### src/rtl/fp_add_seq.sv
// fp_add_seq: multi-cycle IEEE-754 single-precision adder/subtractor.
// Computes float1 + float2 (op=0) or float1 - float2 (op=1) through the
// fixed sequence IDLE -> ALIGN -> ADDSUB -> NORM -> ROUND -> DONE.
// Rounding is round-to-nearest-even. Denormal inputs are treated as zero,
// and tiny results are flushed to zero.
// Ports:
//   clk, rst_n            clock (rising edge), asynchronous active-low reset
//   in_valid / in_ready   operand handshake (in_ready high only in IDLE)
//   float1, float2, op    operands and operation, captured on accept
//   out_valid / out_ready result handshake (result held until accepted)
//   result                IEEE-754 single result
//   flags                 {invalid, overflow, underflow}, valid with out_valid
module fp_add_seq (
    input  logic        clk,
    input  logic        rst_n,
    input  logic        in_valid,
    output logic        in_ready,
    input  logic [31:0] float1,
    input  logic [31:0] float2,
    input  logic        op,
    output logic        out_valid,
    input  logic        out_ready,
    output logic [31:0] result,
    output logic [2:0]  flags
);
    typedef enum logic [2:0] {
        IDLE   = 3'd0,
        ALIGN  = 3'd1,
        ADDSUB = 3'd2,
        NORM   = 3'd3,
        ROUND  = 3'd4,
        DONE   = 3'd5
    } state_t;

    state_t state;

    // Captured operands; opb already carries the op-adjusted sign.
    logic [31:0] opa, opb;

    // Special-case result resolved in ALIGN and carried unchanged to ROUND.
    logic        sp;
    logic [31:0] sp_result;
    logic [2:0]  sp_flags;

    // Datapath registers between stages.
    logic               sign_big, eff_sub;
    logic [7:0]         exp_big;
    logic [26:0]        mant_big, mant_small;   // {mant[23:0], G, R, S}
    logic [27:0]        sum;                    // carry bit included
    logic [26:0]        mant_n;
    logic signed [9:0]  exp_n;
    logic               zero_n;

    // ---------------- ALIGN: unpack, classify, swap, shift ----------------
    logic        a_nan, b_nan, a_inf, b_inf, a_zero, b_zero, a_ge_b;
    logic [7:0]  ea, eb, e_big, e_small, e_diff;
    logic [22:0] fa, fb;
    logic [26:0] big_ext, small_ext, shift_mask, al_small;
    logic        al_sp;
    logic [31:0] al_sp_result;
    logic [2:0]  al_sp_flags;

    always_comb begin
        ea      = opa[30:23];
        eb      = opb[30:23];
        fa      = opa[22:0];
        fb      = opb[22:0];
        a_nan   = (ea == 8'hff) && (fa != 23'd0);
        b_nan   = (eb == 8'hff) && (fb != 23'd0);
        a_inf   = (ea == 8'hff) && (fa == 23'd0);
        b_inf   = (eb == 8'hff) && (fb == 23'd0);
        a_zero  = (ea == 8'd0);
        b_zero  = (eb == 8'd0);
        // Exponent-then-fraction ordering makes the raw magnitude compare valid.
        a_ge_b  = (opa[30:0] >= opb[30:0]);
        e_big   = a_ge_b ? ea : eb;
        e_small = a_ge_b ? eb : ea;
        e_diff  = e_big - e_small;
        big_ext   = {1'b1, (a_ge_b ? fa : fb), 3'b000};
        small_ext = {1'b1, (a_ge_b ? fb : fa), 3'b000};
        // Shifts of 27 or more leave only the sticky bit of a nonzero mantissa.
        shift_mask = 27'd0;
        al_small   = 27'd1;
        if (e_diff < 8'd27) begin
            shift_mask = (27'd1 << e_diff) - 27'd1;
            al_small   = (small_ext >> e_diff) | {26'd0, |(small_ext & shift_mask)};
        end

        al_sp        = 1'b1;
        al_sp_result = 32'd0;
        al_sp_flags  = 3'b000;
        if (a_nan || b_nan || (a_inf && b_inf && (opa[31] != opb[31]))) begin
            al_sp_result = 32'h7FC00000;
            al_sp_flags  = 3'b100;
        end else if (a_inf) begin
            al_sp_result = {opa[31], 8'hff, 23'd0};
        end else if (b_inf) begin
            al_sp_result = {opb[31], 8'hff, 23'd0};
        end else if (a_zero && b_zero) begin
            al_sp_result = {opa[31] & opb[31], 31'd0};
        end else if (a_zero) begin
            al_sp_result = opb;
        end else if (b_zero) begin
            al_sp_result = opa;
        end else begin
            al_sp = 1'b0;
        end
    end

    // ---------------- NORM: carry shift or leading-zero shift ----------------
    logic [4:0]        lzc;
    logic [26:0]       nm_mant;
    logic signed [9:0] nm_exp;

    always_comb begin
        // Last hit wins while scanning upward, so lzc reflects the top set bit.
        lzc = 5'd0;
        for (int i = 0; i < 27; i++) begin
            if (sum[i]) lzc = 5'(26 - i);
        end
        if (sum[27]) begin
            // Bit shifted out on the right folds into sticky.
            nm_mant = {sum[27:2], sum[1] | sum[0]};
            nm_exp  = $signed({2'b00, exp_big}) + 10'sd1;
        end else begin
            nm_mant = sum[26:0] << lzc;
            nm_exp  = $signed({2'b00, exp_big}) - $signed({5'd0, lzc});
        end
    end

    // ---------------- ROUND: nearest-even, pack, range checks ----------------
    logic              rd_up;
    logic [24:0]       rd_sum;
    logic [22:0]       rd_frac;
    logic signed [9:0] rd_exp;
    logic [31:0]       rd_result;
    logic [2:0]        rd_flags;

    always_comb begin
        rd_up  = mant_n[2] && (mant_n[1] || mant_n[0] || mant_n[3]);
        rd_sum = {1'b0, mant_n[26:3]} + {24'd0, rd_up};
        if (rd_sum[24]) begin
            rd_frac = rd_sum[23:1];
            rd_exp  = exp_n + 10'sd1;
        end else begin
            rd_frac = rd_sum[22:0];
            rd_exp  = exp_n;
        end
        rd_flags = 3'b000;
        if (sp) begin
            rd_result = sp_result;
            rd_flags  = sp_flags;
        end else if (zero_n) begin
            rd_result = 32'd0;                  // exact cancellation gives +0
        end else if (rd_exp >= 10'sd255) begin
            rd_result = {sign_big, 8'hff, 23'd0};
            rd_flags  = 3'b010;
        end else if (rd_exp <= 10'sd0) begin
            rd_result = {sign_big, 31'd0};
            rd_flags  = 3'b001;
        end else begin
            rd_result = {sign_big, rd_exp[7:0], rd_frac};
        end
    end

    // ---------------- FSM and stage registers ----------------
    always_ff @(posedge clk or negedge rst_n) begin
        if (!rst_n) begin
            state      <= IDLE;
            in_ready   <= 1'b0;
            out_valid  <= 1'b0;
            result     <= 32'd0;
            flags      <= 3'b000;
            opa        <= 32'd0;
            opb        <= 32'd0;
            sp         <= 1'b0;
            sp_result  <= 32'd0;
            sp_flags   <= 3'b000;
            sign_big   <= 1'b0;
            eff_sub    <= 1'b0;
            exp_big    <= 8'd0;
            mant_big   <= 27'd0;
            mant_small <= 27'd0;
            sum        <= 28'd0;
            mant_n     <= 27'd0;
            exp_n      <= 10'sd0;
            zero_n     <= 1'b0;
        end else begin
            case (state)
                IDLE: begin
                    // in_ready comes up one cycle after reset release.
                    if (in_valid && in_ready) begin
                        opa      <= float1;
                        opb      <= {float2[31] ^ op, float2[30:0]};
                        in_ready <= 1'b0;
                        state    <= ALIGN;
                    end else begin
                        in_ready <= 1'b1;
                    end
                end
                ALIGN: begin
                    sp         <= al_sp;
                    sp_result  <= al_sp_result;
                    sp_flags   <= al_sp_flags;
                    sign_big   <= a_ge_b ? opa[31] : opb[31];
                    eff_sub    <= opa[31] ^ opb[31];
                    exp_big    <= e_big;
                    mant_big   <= big_ext;
                    mant_small <= al_small;
                    state      <= ADDSUB;
                end
                ADDSUB: begin
                    sum   <= eff_sub ? ({1'b0, mant_big} - {1'b0, mant_small})
                                     : ({1'b0, mant_big} + {1'b0, mant_small});
                    state <= NORM;
                end
                NORM: begin
                    mant_n <= nm_mant;
                    exp_n  <= nm_exp;
                    zero_n <= (sum == 28'd0);
                    state  <= ROUND;
                end
                ROUND: begin
                    result    <= rd_result;
                    flags     <= rd_flags;
                    out_valid <= 1'b1;
                    state     <= DONE;
                end
                DONE: begin
                    if (out_ready) begin
                        out_valid <= 1'b0;
                        in_ready  <= 1'b1;
                        state     <= IDLE;
                    end
                end
                default: begin
                    state <= IDLE;
                end
            endcase
        end
    end
endmodule
### config.mk
export PLATFORM = ihp-sg13g2
export DESIGN_NAME = fp_add_seq
export DESIGN_NICKNAME = d
export VERILOG_FILES = /design/src/rtl/fp_add_seq.sv
export SDC_FILE = /design/constraint.sdc
export NUM_CORES = 1
export LEC_CHECK = 0
export ABC_AREA = 0
export BUFFER_PORTS_ARGS = -buffer_cell sg13g2_buf_2
export CAP_MARGIN = 25
export CORE_MARGIN = 22
export CORE_UTILIZATION = 51
export CTS_CLUSTER_DIAMETER = 40
export DETAILED_ROUTE_END_ITERATION = 6
export HOLD_SLACK_MARGIN = 0.03
export PLACE_DENSITY = 0.69
export SETUP_SLACK_MARGIN = 0.02
export SLEW_MARGIN = 20
export SYNTH_ARGS = -nofsm -noshare
export SYNTH_HDL_FRONTEND = slang
export SYNTH_SLANG_ARGS = --single-unit
export TNS_END_PERCENT = 10
### constraint.sdc
create_clock -name clk -period 3.4 [get_ports clk]
set_input_delay 0.51 -clock clk [delete_from_list [all_inputs] [get_ports clk]]
set_output_delay 0.51 -clock clk [all_outputs]
set_load 0.1 [all_outputs]
==> results.py, run 1 <==
metrics = {
    "clocking": {
        "numCtsBuffers": 58,
        "tritoncts": "built",
        "clk_pin_slew_ps": 30,
        "cts.root.buffer_cell": "buf_8",
        "clock_sinks": 265,
        "post_cts.repair.setup_buffers": 0,
        "max-clock-path-buffers": 3,
        "clk_latency_ps": 350,
        "count_of_h_tree_levels_built_during_cts": 3,
    },
    "hold_path": {
        "hold_path_startpoint": "sum[6]",
        "timing.hold.worst.class": "flop to flop",
    },
    "worst_setup_path": {
        "worstSetupEndpointType": "flop",
        "crit_path_cell_trace": "inv_2 -> a221oi_1 -> o21ai_1 -> a21o_1 -> o21ai_1 -> a221oi_1 -> nor4_2 -> buf_1 -> buf_1 -> buf_1 -> mux2_1 -> mux2_1 -> mux2_1 -> a22oi_1 -> a21oi_1 -> nor4_1 -> a21o_1 -> o21ai_1",
        "timing_worst_setup_path_type": "flop to flop",
        "worst_setup_path_startpoint": "opb[25]",
        "arr_time_crit_path_ps": 3450,
        "critPathMaxStageDelay_ps": 290,
        "rr_startpoint": "opb[25]",
        "cp_num_cells": 18,
        "timing.critical_path.max_delay_family": "compound AO/OA/AOI/OAI gates",
        "timing.critical_path.fanout_max": 8,
        "slowest_stage_cell_on_the_critical_path": "dfrbpq_1",
        "crit_required_ps": 3630,
        "ff_to_ff_path_depth": 18,
        "setup.worst_path.end": "mant_small[0]",
        "r2r_setup_slack_ps": 180,
        "worst_r2r_endpoint": "mant_small[0]",
        "worstPathBufferInverterCount": 4,
        "startpoint_type": "flop",
    },
    "routing": {
        "antenna_violating_nets_post_route": 0,
        "first_pass_iters": 5,
        "route.metal3.wl_mm": 36.52,
        "route.vias.total": 18000,
        "routed.top_layer": "Metal5",
        "drc_errors": 0,
        "metal4WireLength_mm": 4.946,
        "wl_mm": 80.77,
        "detail_route.wirelength.metal2_mm": 39.04,
        "wl_per_cell_um": 31.25,
        "initialDrtViolationCount": 1432,
        "post_drt_via_cell_ratio": 6.965,
    },
    "final_layout": {
        "synthToLayoutAreaGrowth_pct": 9.677,
        "drive_above_1_share_pct": 9.207,
        "post-route-util_pct": 56.73,
        "insertedDiodeCount": 0,
        "fillCellCount": 3713,
        "fin_area_mm2": 0.03899,
        "num-nets-final": 2614,
    },
    "logic_synthesis": {
        "post_synth_top_area_cell": "dfrbpq_1",
        "fraction_of_post_synthesis_cell_area_in_the_top_cell_type_by_area_pct": 36.52,
        "post_synth_inst_count": 2463,
        "yosys.cell_count.top_type": "o21ai_1",
        "syn-cell-area_mm2": 0.03555,
        "synth-main-ff-cell": "dfrbpq_1",
        "synth.area.top_cells": "dfrbpq_1 (37%), mux2_1 (13%), o21ai_1 (6.8%), buf_1 (5.2%), nand2_1 (5.2%)",
        "synth.top_cells.by_count": "o21ai_1 (267), dfrbpq_1 (265), buf_1 (256), nand2_1 (255), mux2_1 (246)",
        "register_bit_count_reported_by_yosys": 265,
        "synth_nets": 2532,
        "syn_area_per_cell_um2": 14.43,
        "sequential_to_total_area_share_from_yosys_stat_pct": 36.52,
        "synth_warnings": 1,
        "synth.lib_cells_used.distinct": 40,
    },
    "global_routing": {
        "grt_antenna_before_repair": 0,
        "first_pass_grt_wire_length_mm": 122.0,
        "number_of_global_route_vias_before_repair": 17360,
        "globalRouteOverflowTotal": 0,
        "grt_start_max_net_pins": 9,
        "grt_util_all_layers_pct": 10.89,
    },
    "placement": {
        "dp_hpwl_mm": 64.62,
        "number_of_buffers_added_on_ports": 105,
        "post-place-ws_ps": 207.5,
        "finalWeightedCongestion": 0.5578,
        "place_area_mm2": 0.03543,
    },
    "sta": {
        "highest_achievable_clock_rate_mhz": 310.6,
        "final.period_utilization_pct": 94.68,
        "setup_viol_count_final": 0,
        "timing_worst_slew_pin_value_ps": 524.0,
        "totalNegativeSetupSlack_ps": 0,
        "postLayoutSetupSlackWorst_ps": 180.8,
        "worst_slew_margin_rel_pct": 79.10,
        "drv_slew": 0,
        "rsz_0062_raised_after_global_routing": "yes",
        "fanout_violations": 0,
        "worst_clock_skew_ps": 23.40,
        "final_period_minus_worst_setup_slack_ps": 3219,
        "final_hold_vios": 0,
    },
    "outcome": {
        "outcome": "complete, no violations",
    },
    "floorplan": {
        "dieArea_mm2": 0.09487,
        "die_x_um": 308.0,
        "tapCellCount": 0,
        "design.core.area_mm2": 0.06873,
        "design.portCount": 106,
        "placementRows": 69,
        "floorplan.initialDensity_pct": 51.72,
        "die_height_um": 308.0,
    },
    "flow_run": {
        "drv_cap": 0,
    },
}
==> kinds of logic after synthesis <==
kind of cell / share of synthesized area [%]
AND/OR/NAND/NOR: 19.62
XOR/XNOR: 4.165
AO/OA/AOI/OAI: 16.35
multiplexers: 13.52
buffers and inverters: 9.816
flip-flops: 36.52
==> timing repair <==
item,in CTS,in global routing
resized for setup,0,2
hold buffers,0,0
endpoints found under the setup margin,0,15
==> state kept, by name, summed over array words and instances, names as in the netlist <==
register / flops
opa: 32
opb: 32
result: 32
sp_result: 32
sum: 28
mant_n: 27
mant_small: 27
mant_big: 24
exp_n: 10
exp_big: 8
flags: 3
state: 3
eff_sub: 1
in_ready: 1
out_valid: 1
sign_big: 1
sp: 1
sp_flags: 1
zero_n: 1
==> layer usage <==
layer	vias up	GRT usage (%)
Metal4	26	0.5265
Metal1	8830	-
Metal3	797	17.50
Metal5	-	0.05076
Metal2	8351	26.44
==> how the worst min path moves through the flow <==
stage / slack [ps] / end / depth (start not counted)
floorplan: 260 / sp_result[0] / 2
global placement: 270 / sum[6] / 2
detailed placement: 270 / sum[6] / 2
CTS: 280 / sum[6] / 2
global route: 300 / sum[6] / 2
finish: 280 / sum[6] / 2
==> area by class of cell <==
class / count / area [µm²] / area share [%]
Inverter: 105 / 575.2 / 1.475
Clock buffer: 83 / 3417 / 8.763
Sequential cell: 265 / 12980 / 33.30
Multi-Input combinational cell: 1765 / 19090 / 48.96
Clock inverter: 17 / 127.0 / 0.3258
Timing Repair Buffer: 350 / 2798 / 7.176
==> cells in the final DEF (no fill, tap or decap), types with 34 or more instances in the layout <==
master / Yosys / final
a21oi_1: 138 / 138
a221oi_1: 34 / 34
a22oi_1: 116 / 116
and2_1: 43 / 43
buf_1: 256 / 231
buf_16: 2 / 67
buf_2: 31 / 113
dfrbpq_1: 265 / 265
inv_1: 103 / 107
mux2_1: 246 / 246
nand2_1: 255 / 255
nand2b_1: 61 / 61
nand3_1: 49 / 49
nor2_1: 181 / 181
nor2b_1: 51 / 51
nor3_1: 56 / 56
o21ai_1: 267 / 267
xnor2_1: 73 / 73
==> per-stage QoR <==
| stage | hold slack (ps) | cells |
|---|---|---|
| detailed placement | 273.5 | 2485 |
| floorplan | 263.3 | 2463 |
| global placement | 270.8 | 2485 |
| finish | 279.0 | 2585 |
| global route | 297.4 | 2585 |
| CTS | 280.3 | 2585 |
==> worst register-to-register path, stage delays in order, from the launching register on <==
cell      delay [ps]
dfrbpq_1         290
inv_2            120
a221oi_1         210
o21ai_1           90
a21o_1           190
o21ai_1          120
a221oi_1         140
nor4_2           220
buf_1            220
buf_1            170
buf_1            210
mux2_1           260
mux2_1           150
mux2_1           160
a22oi_1          100
a21oi_1           80
nor4_1           180
a21o_1           160
o21ai_1           50
Power of run 1 is left out: the tool's default activity adds up to more than one toggle a clock period on the data nets, which glitch-free logic cannot reach.
==> run 2: changes to the inputs <==
Settings changed: CELL_PAD_IN_SITES_DETAIL_PLACEMENT set to 1, CELL_PAD_IN_SITES_GLOBAL_PLACEMENT set to 2, CORE_UTILIZATION 51 to 41, PLACE_DENSITY 0.69 to unset, PLACE_DENSITY_LB_ADDON set to 0.1.
==> results.py, run 2 (same netlist as run 1, synthesis figures left out) <==
metrics = {
    "placement": {
        "dp_hpwl_mm": 76.49,
        "finalWeightedCongestion": 0.5099,
        "number_of_buffers_added_on_ports": 105,
        "placed_cells_incl_taps": 2496,
    },
    "final_layout": {
        "drive_above_1_share_pct": 9.669,
        "post_layout_nonfiller_instances": 2627,
        "final_common_cell": "o21ai_1",
        "insertedDiodeCount": 0,
        "synthToLayoutAreaGrowth_pct": 12.00,
        "num-nets-final": 2657,
        "layout_common_cells": "o21ai_1 (267), dfrbpq_1 (265), nand2_1 (254), buf_1 (250), mux2_1 (246)",
    },
    "clocking": {
        "clk_latency_ps": 330,
        "count_of_h_tree_levels_built_during_cts": 4,
        "clock_sinks": 265,
        "max-clock-path-buffers": 3,
        "numCtsBuffers": 79,
        "tritoncts": "built",
        "hold_buffers": 0,
        "cts.root.buffer_cell": "buf_16",
        "clk_pin_slew_ps": 20,
    },
    "floorplan": {
        "dieArea_mm2": 0.1145,
        "tapCellCount": 0,
        "floorplan.initialDensity_pct": 41.51,
        "die_x_um": 338.5,
        "placementRows": 77,
        "design.portCount": 106,
        "design.core.area_mm2": 0.08564,
        "die_height_um": 338.5,
    },
    "sta": {
        "drv_slew": 0,
        "setup_viol_count_final": 0,
        "final_period_minus_worst_setup_slack_ps": 3180,
        "worst_clock_skew_ps": 17.82,
        "timing_worst_slew_pin_value_ps": 678.1,
        "final_hold_vios": 0,
        "highest_achievable_clock_rate_mhz": 314.5,
        "final.period_utilization_pct": 93.52,
        "worst_slew_margin_rel_pct": 72.96,
        "rsz_0062_raised_after_global_routing": "yes",
        "fanout_violations": 1,
    },
    "global_routing": {
        "grt_util_all_layers_pct": 10.60,
        "number_of_global_route_vias_before_repair": 18590,
        "grt_antenna_before_repair": 0,
        "grt_start_max_net_pins": 17,
        "globalRouteOverflowTotal": 0,
        "first_pass_grt_wire_length_mm": 140.4,
    },
    "worst_setup_path": {
        "crit_required_ps": 3600,
        "arr_time_crit_path_ps": 3380,
        "ff_to_ff_path_depth": 19,
        "timing_worst_setup_path_type": "flop to flop",
        "timing.critical_path.fanout_max": 8,
        "startpoint_type": "flop",
        "worstSetupEndpointType": "flop",
    },
    "routing": {
        "first_pass_iters": 4,
        "route.metal3.wl_mm": 41.53,
        "route.vias.total": 17880,
        "metal4WireLength_mm": 2.625,
        "post_drt_via_cell_ratio": 6.806,
        "drc_errors": 0,
        "detail_route.wirelength.metal2_mm": 50.05,
        "wl_mm": 94.21,
        "initialDrtViolationCount": 996,
        "wl_per_cell_um": 35.86,
        "routed.top_layer": "Metal5",
        "antenna_violating_nets_post_route": 0,
    },
    "flow_run": {
        "drv_cap": 0,
    },
    "outcome": {
        "failed_checks": "max-fanout violations",
        "outcome": "finished, violations left",
    },
    "hold_path": {
        "worst_hold_path_cells": 2,
        "timing.hold.worst.class": "flop to flop",
    },
}
run 2: through the flow:
stage	cell area (µm²)	setup TNS [ps]	hold slack (ps)	setup WS [ps]	util, %
after floorplan	35550	0	263.3	804.0	-
after global placement	35480	0	276.7	251.3	41.43
after detailed placement	35480	0	278.8	163.0	41.43
after CTS	39680	0	284.4	132.5	46.34
after global routing	39810	-13.43	306.6	-7.479	46.49
final	39810	0	282.0	220.2	46.49
run 2: layout make-up:
type | count | area, µm²
clock buffer | 94 | 4024
clock inverter | 26 | 177.8
fill | 5876 | 45830
inverter | 105 | 575.2
multi-input combinational | 1765 | 19100
sequential | 265 | 12980
timing repair buffer | 372 | 2950
run 2: final timing paths:
check / from / end / slack [ps]
worst max-delay path: opa[24] / mant_small[11] / 220
worst min-delay path: sum[4] / sum[4] / 280
worst max register to register: opa[24] / mant_small[11] / 220
worst min register to register: sum[4] / sum[4] / 280
max in group asynchronous: rst_n / result[28] / 1910
min in group asynchronous: rst_n / exp_n[4] / 650
run 2: per-layer routing:
metal | track usage (%) | vias up
Metal4 | 0.07726 | 2
Metal3 | 16.90 | 360
Metal1 | - | 8931
Metal5 | 0 | -
Metal2 | 26.37 | 8586
run 2: repair_timing:
action	in CTS	in global routing
setup buffers	0	11
setup endpoints to repair	0	24
gates resized for setup	0	7
run 2: critical path, cell delays in order (launching register included):
cell      delay, ps
dfrbpq_1        250
nor2b_1         260
a221oi_1        110
o21ai_1         110
a21o_1          200
o21ai_1          80
a221oi_1        250
or4_1           210
buf_8            90
buf_1            70
a22oi_1          60
xnor2_1         250
buf_8           160
buf_2           140
buf_1           140
mux2_1          210
and3_1          110
a21oi_2         110
o21ai_1         110
mux2_1          120
Power of run 2 is left out for the same reason.
